## src/rtl/line_steer_ctrl_pkg.sv

```systemverilog
// steer_pkg: shared definitions for the line-follower steering controller.
//   SERVO_CENTER / SERVO_MIN / SERVO_MAX : servo command endpoints
//   w(i)           : signed weight of sensor bit i (2i-7, i.e. -7..+7)
//   steer_state_t  : controller FSM states
//   side_t         : side of the array the line was last seen on
package steer_pkg;

  localparam logic [7:0] SERVO_CENTER = 8'd128;
  localparam logic [7:0] SERVO_MIN    = 8'd0;
  localparam logic [7:0] SERVO_MAX    = 8'd255;

  typedef enum logic [1:0] {
    ST_WAIT    = 2'd0,
    ST_SAMPLE  = 2'd1,
    ST_COMPUTE = 2'd2,
    ST_OUTPUT  = 2'd3
  } steer_state_t;

  // CENTRE is encoded as zero so that the reset value is all-zeroes.
  typedef enum logic [1:0] {
    CENTRE = 2'd0,
    LEFT   = 2'd1,
    RIGHT  = 2'd2
  } side_t;

  // Bit 0 is the leftmost sensor (-7), bit 7 the rightmost (+7).
  function automatic logic signed [5:0] w(input int i);
    return 6'(2 * i - 7);
  endfunction

endpackage

```

## src/rtl/line_steer_ctrl_if.sv

```systemverilog
// line_steer_ctrl_if: sensor input and steering output bundle.
//   sensors     : raw IR array (asynchronous), 1 = line seen, bit 0 = leftmost
//   servo       : steering command, 0 = hard left, 128 = straight, 255 = hard right
//   servo_valid : one-cycle pulse in the cycle servo takes a new value
//   line_lost   : high while the line has been missing for the timeout
//   state       : controller FSM state, exported for observation
// Handshake: servo_valid is a strobe with no ready. The consumer cannot stall
// the controller; servo holds its value between strobes, so a consumer may
// either latch on servo_valid or simply use servo continuously.
// modport master: the steering controller. modport slave: the consumer
// (PWM stage) that also owns the sensor wiring.
interface line_steer_ctrl_if;
  import steer_pkg::*;

  logic [7:0]   sensors;
  logic [7:0]   servo;
  logic         servo_valid;
  logic         line_lost;
  steer_state_t state;

  modport master (input sensors, output servo, output servo_valid,
                  output line_lost, output state);
  modport slave  (output sensors, input servo, input servo_valid,
                  input line_lost, input state);
endinterface

```

## src/rtl/line_steer_ctrl_tick_gen.sv

```systemverilog
// tick_gen: free-running prescaler producing a registered one-cycle tick
// every DIV clocks. The first tick after reset appears DIV cycles after rst
// deasserts.
//   clk  : system clock
//   rst  : synchronous active-high reset
//   tick : one-cycle pulse, period DIV
module tick_gen #(
  parameter int unsigned DIV = 8
) (
  input  logic clk,
  input  logic rst,
  output logic tick
);
  localparam int unsigned CW = (DIV > 1) ? $clog2(DIV) : 1;

  logic [CW-1:0] cnt;

  always_ff @(posedge clk) begin
    if (rst) begin
      cnt  <= '0;
      tick <= 1'b0;
    end else if (cnt == CW'(DIV - 1)) begin
      cnt  <= '0;
      tick <= 1'b1;
    end else begin
      cnt  <= cnt + CW'(1);
      tick <= 1'b0;
    end
  end
endmodule

```

## src/rtl/line_steer_ctrl.sv

```systemverilog
// line_steer_ctrl: line-follower steering controller.
// Synchronises the 8-channel IR array, samples it every CLK_HZ/SAMPLE_HZ
// clocks, forms a weighted line-position error and applies a PD law to
// produce the servo command. When the line disappears it steers toward the
// side it was last seen on, and after LOST_TIMEOUT empty samples raises
// line_lost and straightens the servo.
// Build option: STEER_DERIV_EN defined builds the derivative term (e_prev
// register, subtractor, KD product); undefined gives a P-only law.
//   clk : system clock        rst : synchronous active-high reset
//   bus : line_steer_ctrl_if.master (sensors in; servo, servo_valid,
//         line_lost, state out)
module line_steer_ctrl
  import steer_pkg::*;
#(
  parameter int unsigned CLK_HZ       = 100_000_000,
  parameter int unsigned SAMPLE_HZ    = 1000,
  parameter int unsigned KP           = 4,
  parameter int unsigned KD           = 2,
  parameter int unsigned LOST_TIMEOUT = 200
) (
  input  logic                  clk,
  input  logic                  rst,
  line_steer_ctrl_if.master     bus
);
  localparam int unsigned DIV = CLK_HZ / SAMPLE_HZ;
  localparam int unsigned LW  = $clog2(LOST_TIMEOUT + 1);
  localparam logic signed [11:0] KP_S = 12'(KP);

  // The FSM needs the whole WAIT->OUTPUT sequence to finish before the next
  // tick, and gains are 4-bit.
  if (DIV < 8 || KP > 15 || KD > 15 || LOST_TIMEOUT < 1) begin : g_param_check
    $error("line_steer_ctrl: illegal parameter set");
  end

  logic [7:0]         sync1, sync2, s;
  logic               tick;
  steer_state_t       state, state_nxt;
  side_t              last_side, side_nxt;
  logic [LW-1:0]      lost_cnt, lost_nxt;
  logic signed [5:0]  e;
  logic signed [11:0] u;
  logic signed [12:0] servo_raw;
  logic [7:0]         pd_servo, servo_nxt;
  logic [7:0]         servo_q;
  logic               servo_valid_q, line_lost_q, lost_flag_nxt;
  logic               line_present;

  tick_gen #(.DIV(DIV)) u_tick_gen (
    .clk  (clk),
    .rst  (rst),
    .tick (tick)
  );

  always_ff @(posedge clk) begin
    if (rst) begin
      sync1 <= '0;
      sync2 <= '0;
    end else begin
      sync1 <= bus.sensors;
      sync2 <= sync1;
    end
  end

  always_ff @(posedge clk) begin
    if (rst) state <= ST_WAIT;
    else     state <= state_nxt;
  end

  always_comb begin
    state_nxt = state;
    case (state)
      ST_WAIT:    if (tick) state_nxt = ST_SAMPLE;
      ST_SAMPLE:  state_nxt = ST_COMPUTE;
      ST_COMPUTE: state_nxt = ST_OUTPUT;
      ST_OUTPUT:  state_nxt = ST_WAIT;
      default:    state_nxt = ST_WAIT;
    endcase
  end

  // Weighted sum only; no normalisation by the number of active sensors.
  always_comb begin
    e = '0;
    for (int i = 0; i < 8; i++) begin
      if (s[i]) e = e + w(i);
    end
  end

`ifdef STEER_DERIV_EN
  localparam logic signed [11:0] KD_S = 12'(KD);
  logic signed [5:0] e_prev;
  logic signed [6:0] d;

  assign d = $signed({e[5], e}) - $signed({e_prev[5], e_prev});
  assign u = KP_S * $signed({{6{e[5]}}, e}) + KD_S * $signed({{5{d[6]}}, d});

  // e_prev is frozen while the line is absent so recovery differentiates
  // against the last real position.
  always_ff @(posedge clk) begin
    if (rst)                                      e_prev <= '0;
    else if (state == ST_COMPUTE && line_present) e_prev <= e;
  end
`else
  assign u = KP_S * $signed({{6{e[5]}}, e});
`endif

  assign servo_raw = $signed({5'd0, SERVO_CENTER}) + $signed({u[11], u});

  always_comb begin
    if (servo_raw < 13'sd0)        pd_servo = SERVO_MIN;
    else if (servo_raw > 13'sd255) pd_servo = SERVO_MAX;
    else                           pd_servo = servo_raw[7:0];
  end

  assign line_present = (s != 8'd0);

  always_comb begin
    lost_nxt      = lost_cnt;
    side_nxt      = last_side;
    servo_nxt     = pd_servo;
    lost_flag_nxt = 1'b0;
    if (line_present) begin
      lost_nxt = '0;
      if (e > 6'sd0)      side_nxt = RIGHT;
      else if (e < 6'sd0) side_nxt = LEFT;
      else                side_nxt = CENTRE;
    end else begin
      if (lost_cnt != LW'(LOST_TIMEOUT)) lost_nxt = lost_cnt + LW'(1);
      if (lost_nxt == LW'(LOST_TIMEOUT)) begin
        lost_flag_nxt = 1'b1;
        servo_nxt     = SERVO_CENTER;
      end else begin
        case (last_side)
          LEFT:    servo_nxt = SERVO_MIN;
          RIGHT:   servo_nxt = SERVO_MAX;
          default: servo_nxt = SERVO_CENTER;
        endcase
      end
    end
  end

  // Results are registered at the end of COMPUTE so servo, servo_valid and
  // line_lost all change together in the OUTPUT cycle, three cycles after tick.
  always_ff @(posedge clk) begin
    if (rst) begin
      s             <= '0;
      servo_q       <= SERVO_CENTER;
      servo_valid_q <= 1'b0;
      line_lost_q   <= 1'b0;
      lost_cnt      <= '0;
      last_side     <= CENTRE;
    end else begin
      servo_valid_q <= 1'b0;
      if (state == ST_SAMPLE) s <= sync2;
      if (state == ST_COMPUTE) begin
        servo_q       <= servo_nxt;
        servo_valid_q <= 1'b1;
        line_lost_q   <= lost_flag_nxt;
        lost_cnt      <= lost_nxt;
        last_side     <= side_nxt;
      end
    end
  end

  assign bus.servo       = servo_q;
  assign bus.servo_valid = servo_valid_q;
  assign bus.line_lost   = line_lost_q;
  assign bus.state       = state;

endmodule

```

## src/flat_wrapper.sv

```systemverilog
// flat-port wrapper written by rule: the top's interface ports become plain ports
module line_steer_ctrl_flat import steer_pkg::*;
#(
  parameter int unsigned CLK_HZ       = 100_000_000,
  parameter int unsigned SAMPLE_HZ    = 1000,
  parameter int unsigned KP           = 4,
  parameter int unsigned KD           = 2,
  parameter int unsigned LOST_TIMEOUT = 200
)
  (clk, rst, bus_sensors, bus_servo, bus_servo_valid, bus_line_lost, bus_state);
  line_steer_ctrl_if bus_i ();
  input  logic clk;
  input  logic rst;
  input wire logic [$bits(bus_i.sensors)-1:0] bus_sensors;
  output wire logic [$bits(bus_i.servo)-1:0] bus_servo;
  output wire logic [$bits(bus_i.servo_valid)-1:0] bus_servo_valid;
  output wire logic [$bits(bus_i.line_lost)-1:0] bus_line_lost;
  output wire logic [$bits(bus_i.state)-1:0] bus_state;
  assign bus_i.sensors = bus_sensors;
  assign bus_servo = bus_i.servo;
  assign bus_servo_valid = bus_i.servo_valid;
  assign bus_line_lost = bus_i.line_lost;
  assign bus_state = bus_i.state;
  line_steer_ctrl #(.CLK_HZ(CLK_HZ), .SAMPLE_HZ(SAMPLE_HZ), .KP(KP), .KD(KD), .LOST_TIMEOUT(LOST_TIMEOUT)) u_core (.clk(clk), .rst(rst), .bus(bus_i));
endmodule
```

## config.mk

```make
export PLATFORM = asap7
export DESIGN_NAME = line_steer_ctrl_flat
export DESIGN_NICKNAME = d
export VERILOG_FILES = /design/src/rtl/line_steer_ctrl_pkg.sv /design/src/rtl/line_steer_ctrl_if.sv /design/src/rtl/line_steer_ctrl_tick_gen.sv /design/src/rtl/line_steer_ctrl.sv /design/src/flat_wrapper.sv
export SDC_FILE = /design/constraint.sdc
export NUM_CORES = 1
export LEC_CHECK = 0
export BUFFER_PORTS_ARGS = -buffer_cell BUFx2_ASAP7_75t_R
export CORE_ASPECT_RATIO = 0.7
export CORE_UTILIZATION = 60
export CORNER = WC
export CTS_BUF_LIST = BUFx8_ASAP7_75t_R
export DETAILED_ROUTE_END_ITERATION = 6
export GPL_ROUTABILITY_DRIVEN = 0
export PLACE_DENSITY = 0.81
export SLEW_MARGIN = 10
export SYNTH_ARGS = -nofsm -noshare
export SYNTH_HDL_FRONTEND = slang
export SYNTH_SLANG_ARGS = --single-unit
```

## constraint.sdc

```tcl
# times in ps, capacitances in fF
create_clock -name clk -period 1610 [get_ports clk]
set_input_delay 0 -clock clk [delete_from_list [all_inputs] [get_ports clk]]
set_output_delay 0 -clock clk [all_outputs]
set_load 10 [all_outputs]
```

==> results.yml, run 1 <==
worst_setup_path:
  crit_path_max_fanout: 5
  crit_path_cells: "OR3x1, OR3x1, OR3x1, OR4x1, OR3x1, OR2x2, OR4x1, XNOR2x1, AND2x2"
  r2r_slack_ps: 967
  worst_setup_path_end_kind: "flip-flop"
  type_of_the_setup_path_with_the_least_slack: "flip-flop to flip-flop"
  cp-startpoint: "u_core.u_tick_gen.cnt[0]"
  r2r_cells: 9
  r2r_start: "u_core.u_tick_gen.cnt[0]"
  worst_path_dominant_cell_family: "simple AND/OR/NAND/NOR gates"
  slowest_stage: "DFFHQNx1_ASAP7_75t_R"
  worstPathArrival_ps: 713
  r2r_end: "u_core.u_tick_gen.cnt[16]"
  cpPeakStageDelay_ps: 99
  timing.critical_path.from_type: "flip-flop"
  path_buf_inv: 0
  path_common_cell: "OR3x1_ASAP7_75t_R"
  cp_required_ps: 1680
power_and_ir_drop:
  power_density_nw_per_um2: 1360
  total_power_uw: 71.5
  vdd_drop_max_mv: 0.542
  power.static_leakage_nw: 718
yosys:
  synthTopCellsByArea: "DFFHQNx1_ASAP7_75t_R, AND2x2_ASAP7_75t_R, NAND2x1_ASAP7_75t_R, BUFx2_ASAP7_75t_R, OA211x2_ASAP7_75t_R"
  syn-num-nets: 378
  netlist.area_leader.share_pct: 38.4
  postSynthRegisterBits: 63
  postSynthCellCount: 368
  avgSynthCellArea_um2: 0.130
  ys_warn_count: 1
  synth_simple_gate_area_share_pct: 27.4
  post-synth-top-area-cell: "DFFHQNx1_ASAP7_75t_R"
  syn-cell-area_um2: 47.9
  distinct_cells_synth: 32
  synth_comb_area_leader: "simple AND/OR/NAND/NOR gates"
  synth-seq-area-share_pct: 38.4
  synth-compound-area-share_pct: 20.3
  xor_xnor_fraction_of_synth_area_pct: 5.73
  post_synth_fa_ha_maj_area_fraction_pct: 0.274
layout:
  filler_cell_count: 381
  multi_input_area_um2: 25.7
  layout.cell_area.non_filler_um2: 52.5
  layout_commonest_cell: "DFFHQNx1_ASAP7_75t_R"
  sequential_cell_area_um2: 18.4
  fin_util_pct: 67.7
  mostFrequentLayoutCells: "DFFHQNx1_ASAP7_75t_R, INVx1_ASAP7_75t_R, BUFx2_ASAP7_75t_R"
  area.growth.synth_to_final_pct: 9.69
  final_cells: 448
  final_layout_size_suffix_gt1_share_pct: 37.1
  diodes: 0
  finish.net_count: 399
routing:
  drt.antenna.violating_nets: 0
  wl_final_um: 692
  routed_via_density: 6.99
  drcViolationCount: 0
  first_pass_iters: 4
  routed-via-count: 3130
  routed_wire_length_per_instance_um: 1.54
  dr.first_iter.drc_count: 37
floorplan:
  chipHeight_um: 9.47
  fp.dieArea_um2: 120
  num_io_pins: 22
  dieWidth_um: 12.7
  rows: 27
  floorplan.initialDensity_pct: 61.7
  coreArea_um2: 77.6
placed_design:
  placedCellCount: 413
  dp.final_hpwl_um: 495
  postPlaceCellArea_um2: 48.8
  portBuffers: 21
min_path:
  worstHoldEndpoint: "u_core.sync1[6]"
  hold_path_depth: 4
  hold_path_class: "input port to flip-flop"
  holdCritStartpoint: "bus_sensors[6]"
clocking:
  cts_hold_buf: 17
  cts_max_path_buffers: 2
  clock_sink_count: 63
  numCtsBuffers: 9
  clk_pin_slew_worst_paths_ps: 22
  cts_root_buf: "BUFx8_ASAP7_75t_R"
  post_cts.resized_instances: 0
  count_of_h_tree_levels_built_during_cts: 3
  cts_tree: "done"
  postCtsSetupRepairBufs: 0
  clk_latency_ps: 74
timing:
  setup_viol_count_final: 0
  worst_margin_slew_ps: 177
  max_freq_mhz: 1550
  drv_slew: 0
  report.final.hold_viol_count: 0
  rsz0062_at_grt: "false"
  worst_slew_margin_rel_pct: 44.7
  finalCritPeriodShare_pct: 39.9
  worst_clock_skew_ps: 5.12
  period_needed_ps: 643
  setup-tns-final_ps: 0
grt:
  grt.overflow.total: 0
  vias_in_the_first_global_route: 2827
  gr-usage-all-layers_pct: 7.44
  grt_pass1_wl_um: 1190
  grt_max_degree: 30
flow_run:
  max_cap_viol_count: 0
run_status:
  run_status: "finished clean"
==> worst reg2reg max path: stages, from the launching register on <==
cell	delay [ps]
DFFHQNx1_ASAP7_75t_R	99
OR3x1_ASAP7_75t_R	70
OR3x1_ASAP7_75t_R	71
OR3x1_ASAP7_75t_R	71
OR4x1_ASAP7_75t_R	80
OR3x1_ASAP7_75t_R	61
OR2x2_ASAP7_75t_R	51
OR4x1_ASAP7_75t_R	72
XNOR2x1_ASAP7_75t_R	36
AND2x2_ASAP7_75t_R	30
==> registers in the layout (all words and copies together) (netlist names) <==
register                flops
u_core.bus.line_lost        1
u_core.last_side            2
u_core.bus.servo            7
u_core.sync2                8
u_core.s                    8
u_core.bus.servo_valid      1
u_core.u_tick_gen.cnt      17
u_core.u_tick_gen.tick      1
u_core.lost_cnt             8
u_core.sync1                8
u_core.bus.state            2
==> per-layer routing <==
metal,global-route usage [%],up-vias,routed length [µm]
M6,0,0,0
M1,-,1301,-
M7,0,-,0
M2,18.1,1671,299
M3,13.3,135,320
M4,2.76,23,54
M5,2.06,0,17
==> how the worst max path moves through the flow <==
stage | to | slack, ps | cells after the start
6_report | u_core.u_tick_gen.cnt[16] | 967 | 9
5_1_grt | u_core.u_tick_gen.cnt[16] | 954 | 9
4_1_cts | u_core.u_tick_gen.cnt[16] | 967 | 9
3_5_place_dp | u_core.u_tick_gen.cnt[16] | 963 | 9
3_3_place_gp | u_core.u_tick_gen.cnt[16] | 973 | 9
2_1_floorplan | u_core.u_tick_gen.cnt[16] | 986 | 9
==> through the flow <==
stage	hold WS [ps]	setup slack, ps
finish	7.88	967
CTS	5.70	967
floorplan	9.63	986
global placement	35.4	973
global route	5.90	954
detailed placement	35.5	963
==> cell families (layout without fill, tap and decap cells) <==
family | count (synthesis) | in the layout
and+or+nand+nor | 143 | 143
AOI/OAI and AO/OA | 77 | 77
buffers and inverters | 67 | 93
DFF | 63 | 63
xor gates and xnor gates | 17 | 17
adders and majority gates | 1 | 1
==> synthesized netlist by cell type, drive strengths merged <==
cell type and count:
OAI21 10, AND4 7, OA33 1, NOR2 19, AO221 2, OAI22 2, INV 37, AND3 20
AO211 1, OR2 6, OR3 15, BUF 30, AND5 3, OR5 2, NAND3 2, AO21 10
OR4 14, AO31 3, AOI221 3, XOR2 8, AO32 2, OA21 16, AOI21 3, MAJ 1
DFFHQN 63, AOI211 5, NAND2 27, XNOR2 9, AND2 28, OA211 16, OA22 3
==> cell type report <==
| type | count | share of cell area (%) |
|---|---|---|
| flip-flops and latches | 63 | 35.0 |
| well taps | 54 | 3.00 |
| clock buffers | 10 | 3.33 |
| repair buffers | 40 | 5.83 |
| multi-input cells | 238 | 48.9 |
| inverters | 37 | 3.08 |
| clock inverters | 6 | 0.833 |
==> report_power, final <==
part / leakage (nW) / switching [mW] / internal, mW
clock: 39.4 / 0.0135 / 0.0176
combinational: 514 / 0.00102 / 0.00136
sequential: 164 / 0.000321 / 0.0371
total: 718 / 0.0148 / 0.0560
Note: power is estimated with default switching activity, not from simulation.
==> run 2: changes to the inputs <==
ABC_AREA = 1   (was unset)
clock period = 670 ps   (was 1610 ps; I/O delays follow)
==> run 2 against run 1 <==
  * Area after synthesis down 1.6%
  * Critical endpoint is now u_core.last_side[1]
  * Combinational power up 120%
  * Routed wire length down 5.5%
  * Count of clock-buffer cells in the layout unchanged
  * Sequential power up 140%
  * Die area down 1.3%
==> results.yml, run 2 <==
clocking:
  clk_latency_ps: 74
  clk_pin_slew_worst_paths_ps: 22
  clock_sink_count: 63
  count_of_h_tree_levels_built_during_cts: 3
  cts_max_path_buffers: 2
  numCtsBuffers: 9
  cts_root_buf: "BUFx8_ASAP7_75t_R"
  cts_tree: "done"
timing:
  drv_slew: 0
  finalWorstSetupSlack_ps: 31.7
  period_needed_ps: 638
  rsz0062_at_grt: "false"
  worst_clock_skew_ps: 4.60
  worst_slew_margin_rel_pct: 47.0
  report.final.hold_viol_count: 0
  setup-tns-final_ps: 0
  max_freq_mhz: 1570
  setup_viol_count_final: 0
  finalCritPeriodShare_pct: 95.3
  worst_margin_slew_ps: 170
min_path:
  hold_path_class: "input port to flip-flop"
routing:
  routed_wire_length_per_instance_um: 1.37
  wl_final_um: 654
  first_pass_iters: 3
  routed-via-count: 2938
  drcViolationCount: 0
  dr.first_iter.drc_count: 34
  drt.antenna.violating_nets: 0
  routed_via_density: 6.17
floorplan:
  dieWidth_um: 12.6
  floorplan.initialDensity_pct: 61.4
  rows: 27
  fp.dieArea_um2: 119
  coreArea_um2: 76.8
  num_io_pins: 22
  chipHeight_um: 9.41
layout:
  area.growth.synth_to_final_pct: 11.6
  final_layout_size_suffix_gt1_share_pct: 30.3
  sequential_cell_area_um2: 18.4
  multi_input_area_um2: 24.3
  max_flop_register: "u_core.u_tick_gen.cnt"
  finish.net_count: 427
  largest_register_ff_count: 17
  filler_cell_count: 382
  mostFrequentLayoutCells: "INVx1_ASAP7_75t_R, DFFHQNx1_ASAP7_75t_R, BUFx2_ASAP7_75t_R"
  diodes: 0
worst_setup_path:
  cpPeakStageDelay_ps: 124
  r2r_slack_ps: 32
  timing.critical_path.from_type: "flip-flop"
  crit_path_cells: "XOR2x1, NAND2x1, AOI21x1, XOR2x2, AOI21x1, AOI21x1, AOI21x1, XOR2x1, AOI21x1, NAND2x1, AOI21x1, OAI21x1, AOI21x1"
  worstPathArrival_ps: 686
  worst_setup_path_end_kind: "flip-flop"
  slowest_stage: "DFFHQNx2_ASAP7_75t_R"
  type_of_the_setup_path_with_the_least_slack: "flip-flop to flip-flop"
  path_buf_inv: 0
  worst_path_dominant_cell_family: "compound AO/OA/AOI/OAI gates"
  crit_path_max_fanout: 8
  path_common_cell: "AOI21x1_ASAP7_75t_R"
  cp_required_ps: 718
power_and_ir_drop:
  vdd_drop_max_mv: 1.73
  total_power_uw: 172
  power.static_leakage_nw: 724
  power_density_nw_per_um2: 3260
grt:
  vias_in_the_first_global_route: 2833
  grt_pass1_wl_um: 1150
  grt_max_degree: 25
  gr-usage-all-layers_pct: 7.32
  grt.overflow.total: 0
placed_design:
  portBuffers: 21
  detailedPlace.worstSlack_ps: 24.2
  dp.final_hpwl_um: 492
yosys:
  syn-cell-area_um2: 47.1
  avgSynthCellArea_um2: 0.125
  netlist_top_cells_count: "DFFHQNx1_ASAP7_75t_R, INVx1_ASAP7_75t_R, NOR2x1_ASAP7_75t_R, AND2x2_ASAP7_75t_R, AO21x1_ASAP7_75t_R"
  ys_async_sr_fraction_pct: 0
  syn-num-nets: 387
  synth_most_common_cell: "DFFHQNx1_ASAP7_75t_R"
  synthTopCellsByArea: "DFFHQNx1_ASAP7_75t_R, NOR2x1_ASAP7_75t_R, INVx1_ASAP7_75t_R, AND2x2_ASAP7_75t_R, AO21x1_ASAP7_75t_R"
  post-synth-top-area-cell: "DFFHQNx1_ASAP7_75t_R"
  netlist.area_leader.share_pct: 39.0
  postSynthCellCount: 377
  ys_warn_count: 1
  ys.flop_type: "DFFHQNx1_ASAP7_75t_R"
  postSynthRegisterBits: 63
  synth-seq-area-share_pct: 39.0
  distinct_cells_synth: 31
flow_run:
  max_cap_viol_count: 0
run_status:
  run_status: "finished clean"
-- run 2: power breakdown --
group | switching, mW | leakage (nW) | internal, mW
Sequential | 0.000579 | 164 | 0.0889
Combinational | 0.00278 | 521 | 0.00310
Clock | 0.0332 | 39.4 | 0.0423
Total | 0.0365 | 724 | 0.134
-- run 2: stage by stage --
stage / instances / util (%) / instance area (µm²) / hold slack (ps)
final: 476 / 68.5 / 52.6 / 4.25
after global routing: 476 / 68.5 / 52.6 / 5.37
after CTS: 473 / 68.2 / 52.4 / 4.58
after detailed placement: 441 / 63.8 / 49.0 / 37.0
after global placement: 441 / 63.8 / 49.0 / 36.8
after floorplan: 377 / - / 47.1 / 10.9
-- run 2: final cells by class --
cell class                      instances  share of cell area, %
Clock buffer                           10                   3.33
Clock inverter                          6                  0.831
Inverter                               65                   5.52
Multi-Input combinational cell        233                   46.1
Sequential cell                        63                   35.0
Tap cell                               54                   2.99
Timing Repair Buffer                   45                   6.26
-- run 2: timing repair --
action,in CTS,in global routing
gates resized for setup,0,1
hold buffers,16,0
setup buffers,0,3
endpoints found under the setup margin,0,1
hold endpoints to repair,8,0
-- run 2: worst paths after layout --
| check | startpoint | to | cells past startpoint |
|---|---|---|---|
| worst min-delay path | rst | u_core.sync2[5] | 2 |
| worst max register to register | u_core.s[3] | u_core.last_side[1] | 13 |
| worst max-delay path | u_core.s[3] | u_core.last_side[1] | 13 |
| worst min register to register | u_core.sync1[5] | u_core.sync2[5] | 1 |
-- run 2: routing by layer --
| layer | routed length [µm] | GRT usage, % | part of all wire [%] |
|---|---|---|---|
| M7 | 0 | 0 | 0 |
| M6 | 0 | 0 | 0 |
| M5 | 14 | 2.03 | 2.1 |
| M4 | 48 | 3.37 | 7.3 |
| M3 | 321 | 14.6 | 49 |
| M2 | 269 | 15.6 | 41 |
-- run 2: logic make-up after synthesis --
kind of cell / Yosys count / share of synthesized area [%]
XOR/XNOR: 20 / 6.96
buffers and inverters: 81 / 9.53
flip-flops: 63 / 39.0
AO/OA/AOI/OAI: 82 / 19.1
AND/OR/NAND/NOR: 131 / 25.4
-- run 2: worst register-to-register path, stage by stage, from the launching register on --
cell and delay (ps):
DFFHQNx2_ASAP7_75t_R 124, XOR2x1_ASAP7_75t_R 60, NAND2x1_ASAP7_75t_R 31, AOI21x1_ASAP7_75t_R 30, XOR2x2_ASAP7_75t_R 60, AOI21x1_ASAP7_75t_R 25, AOI21x1_ASAP7_75t_R 50, AOI21x1_ASAP7_75t_R 44
XOR2x1_ASAP7_75t_R 51, AOI21x1_ASAP7_75t_R 28, NAND2x1_ASAP7_75t_R 26, AOI21x1_ASAP7_75t_R 36, OAI21x1_ASAP7_75t_R 26, AOI21x1_ASAP7_75t_R 20
==> run 3: changes to the inputs <==
CORE_UTILIZATION = 33   (was 60)
PLACE_DENSITY = unset   (was 0.81)
==> run 3 against run 2 <==
  * Global-route usage is 2.6 points lower
  * Sequential power about the same
  * First-iteration DRC count grew 41%
  * Die area rose by 65%
  * Critical endpoint unchanged
  * Largest cell class unchanged
  * Utilization down 30 points
  * Worst setup slack got worse by 0.57 ps
==> results.yml, run 3 (synthesis results as in run 2) <==
run_status:
  run_status: "finished clean"
worst_setup_path:
  worstPathArrival_ps: 687
  crit_end: "u_core.last_side[1]"
  crit_path_max_fanout: 7
  r2r_start: "u_core.s[3]"
  worst_setup_path_end_kind: "flip-flop"
  r2r_end: "u_core.last_side[1]"
  r2r_cells: 14
  cp_required_ps: 718
  cp-startpoint: "u_core.s[3]"
  timing.critical_path.from_type: "flip-flop"
  r2r_slack_ps: 31
  type_of_the_setup_path_with_the_least_slack: "flip-flop to flip-flop"
timing:
  max_freq_mhz: 1570
  setup_viol_count_final: 0
  setup-tns-final_ps: 0
  worst_slew_margin_rel_pct: 34.3
  period_needed_ps: 639
  worst_clock_skew_ps: 4.33
  report.final.hold_viol_count: 0
  finalWorstSetupSlack_ps: 31.1
  drv_slew: 0
  finalCritPeriodShare_pct: 95.4
  worst_margin_slew_ps: 210
  rsz0062_at_grt: "false"
grt:
  gr-usage-all-layers_pct: 4.70
  vias_in_the_first_global_route: 2834
  grt_pass1_wl_um: 1220
  grt_max_degree: 25
  grt.overflow.total: 0
clocking:
  cts_root_buf: "BUFx8_ASAP7_75t_R"
  numCtsBuffers: 9
  count_of_h_tree_levels_built_during_cts: 3
  clk_pin_slew_worst_paths_ps: 22
  cts_max_path_buffers: 2
  clock_sink_count: 63
  clk_latency_ps: 75
  cts_tree: "done"
layout:
  mostFrequentLayoutCells: "INVx1_ASAP7_75t_R, DFFHQNx1_ASAP7_75t_R, BUFx2_ASAP7_75t_R"
  area.growth.synth_to_final_pct: 12.6
  diodes: 0
  filler_cell_count: 639
  layout_commonest_cell: "INVx1_ASAP7_75t_R"
  multi_input_area_um2: 24.3
  final_layout_size_suffix_gt1_share_pct: 30.4
  layout.cell_area.non_filler_um2: 53.1
  sequential_cell_area_um2: 18.4
  largest_register_ff_count: 17
  finish.net_count: 426
  max_flop_register: "u_core.u_tick_gen.cnt"
routing:
  wl_final_um: 699
  drt.antenna.violating_nets: 0
  drcViolationCount: 0
  m3RoutedLength_um: 319
  first_pass_iters: 3
  routed_via_density: 5.92
  routed-via-count: 2917
  wl_m2_um: 326
  routed_wire_length_per_instance_um: 1.42
  dr.first_iter.drc_count: 48
  route.m4.wl_um: 31
placed_design:
  postPlaceCellArea_um2: 49.5
  detailedPlace.worstSlack_ps: 13.9
  portBuffers: 21
  dp.final_hpwl_um: 531
min_path:
  hold_path_class: "input port to flip-flop"
  hold_path_depth: 2
  holdCritStartpoint: "rst"
power_and_ir_drop:
  vdd_drop_max_mv: 0.930
  switching_power_uw: 36.8
  power.sequential.fraction_pct: 52.2
  clock_power_share_pct: 44.1
  power_density_nw_per_um2: 3240
  internal-power_uw: 134
  sw_frac_of_total_pct: 21.4
  power.static_leakage_nw: 723
  power_frac_comb_pct: 3.7
floorplan:
  chipHeight_um: 12.0
  coreArea_um2: 139
  fp.dieArea_um2: 195
  num_io_pins: 22
  floorplan.initialDensity_pct: 34.0
  rows: 36
  dieWidth_um: 16.3
flow_run:
  max_cap_viol_count: 0
[run 3: cell count changes in the layout (fill, tap and decap cells not counted)]
cell,previous run,this run
DFFHQNx1_ASAP7_75t_R,62,61
BUFx2_ASAP7_75t_R,44,43
DFFHQNx2_ASAP7_75t_R,1,2
[run 3: per-layer routing]
layer  vias to the layer above  GRT usage [%]  share of wire (%)
M7                           -              0                  0
M6                           0              0                  0
M5                           0           1.77                3.1
M4                          22           1.65                4.4
M3                          85           8.55                 46
M2                        1533           11.1                 47
M1                        1277              -                  -
[run 3: final cells by class]
type                       count  area share (%)
sequential                    63            34.7
inverter                      65            5.47
tap                           72            3.96
timing repair buffer          44            6.07
clock inverter                 6           0.824
clock buffer                  10            3.30
multi-input combinational    233            45.7
[run 3: worst min path at each step]
| stage | to |
|---|---|
| floorplan | u_core.sync1[0] |
| global placement | u_core.sync1[3] |
| detailed placement | u_core.sync1[7] |
| CTS | u_core.last_side[1] |
| global route | u_core.sync1[3] |
| finish | u_core.last_side[1] |
[run 3: repair_timing]
action / CTS / global route
setup buffers: 0 / 2
hold endpoints to repair: 8 / 0
hold buffers: 16 / 0
endpoints found under the setup margin: 0 / 1
gates resized for setup: 0 / 2
[run 3: power by group through the flow]
stage          combinational [mW]  sequential, mW  clock (mW)
6_report                  0.00632          0.0897      0.0758
3_3_place_gp              0.00518          0.0925           0
3_5_place_dp              0.00521          0.0926           0
4_1_cts                   0.00642          0.0897      0.0773
2_1_floorplan             0.00421          0.0925           0
5_1_grt                   0.00674          0.0897      0.0802
[run 3: worst max-delay path: stages, from the launching register on]
cell and delay, ps:
DFFHQNx1_ASAP7_75t_R 119, XOR2x1_ASAP7_75t_R 63, XOR2x1_ASAP7_75t_R 47, XOR2x2_ASAP7_75t_R 67, XNOR2x2_ASAP7_75t_R 66, AND2x2_ASAP7_75t_R 42, NAND2x2_ASAP7_75t_R 32, INVx2_ASAP7_75t_R 17
OAI21x1_ASAP7_75t_R 26, NAND2x2_ASAP7_75t_R 24, INVx1_ASAP7_75t_R 20, NOR2x1_ASAP7_75t_R 25, OAI21x1_ASAP7_75t_R 23, OAI21x1_ASAP7_75t_R 19, AOI21x1_ASAP7_75t_R 20
[run 3: through the flow]
stage	hold slack (ps)	cells	util, %	total power [mW]
5_1_grt	5.63	493	38.3	0.177
6_report	1.91	493	38.3	0.172
2_1_floorplan	10.9	377	-	0.0967
3_3_place_gp	37.2	459	35.7	0.0977
3_5_place_dp	37.3	459	35.7	0.0978
4_1_cts	3.72	491	38.2	0.173
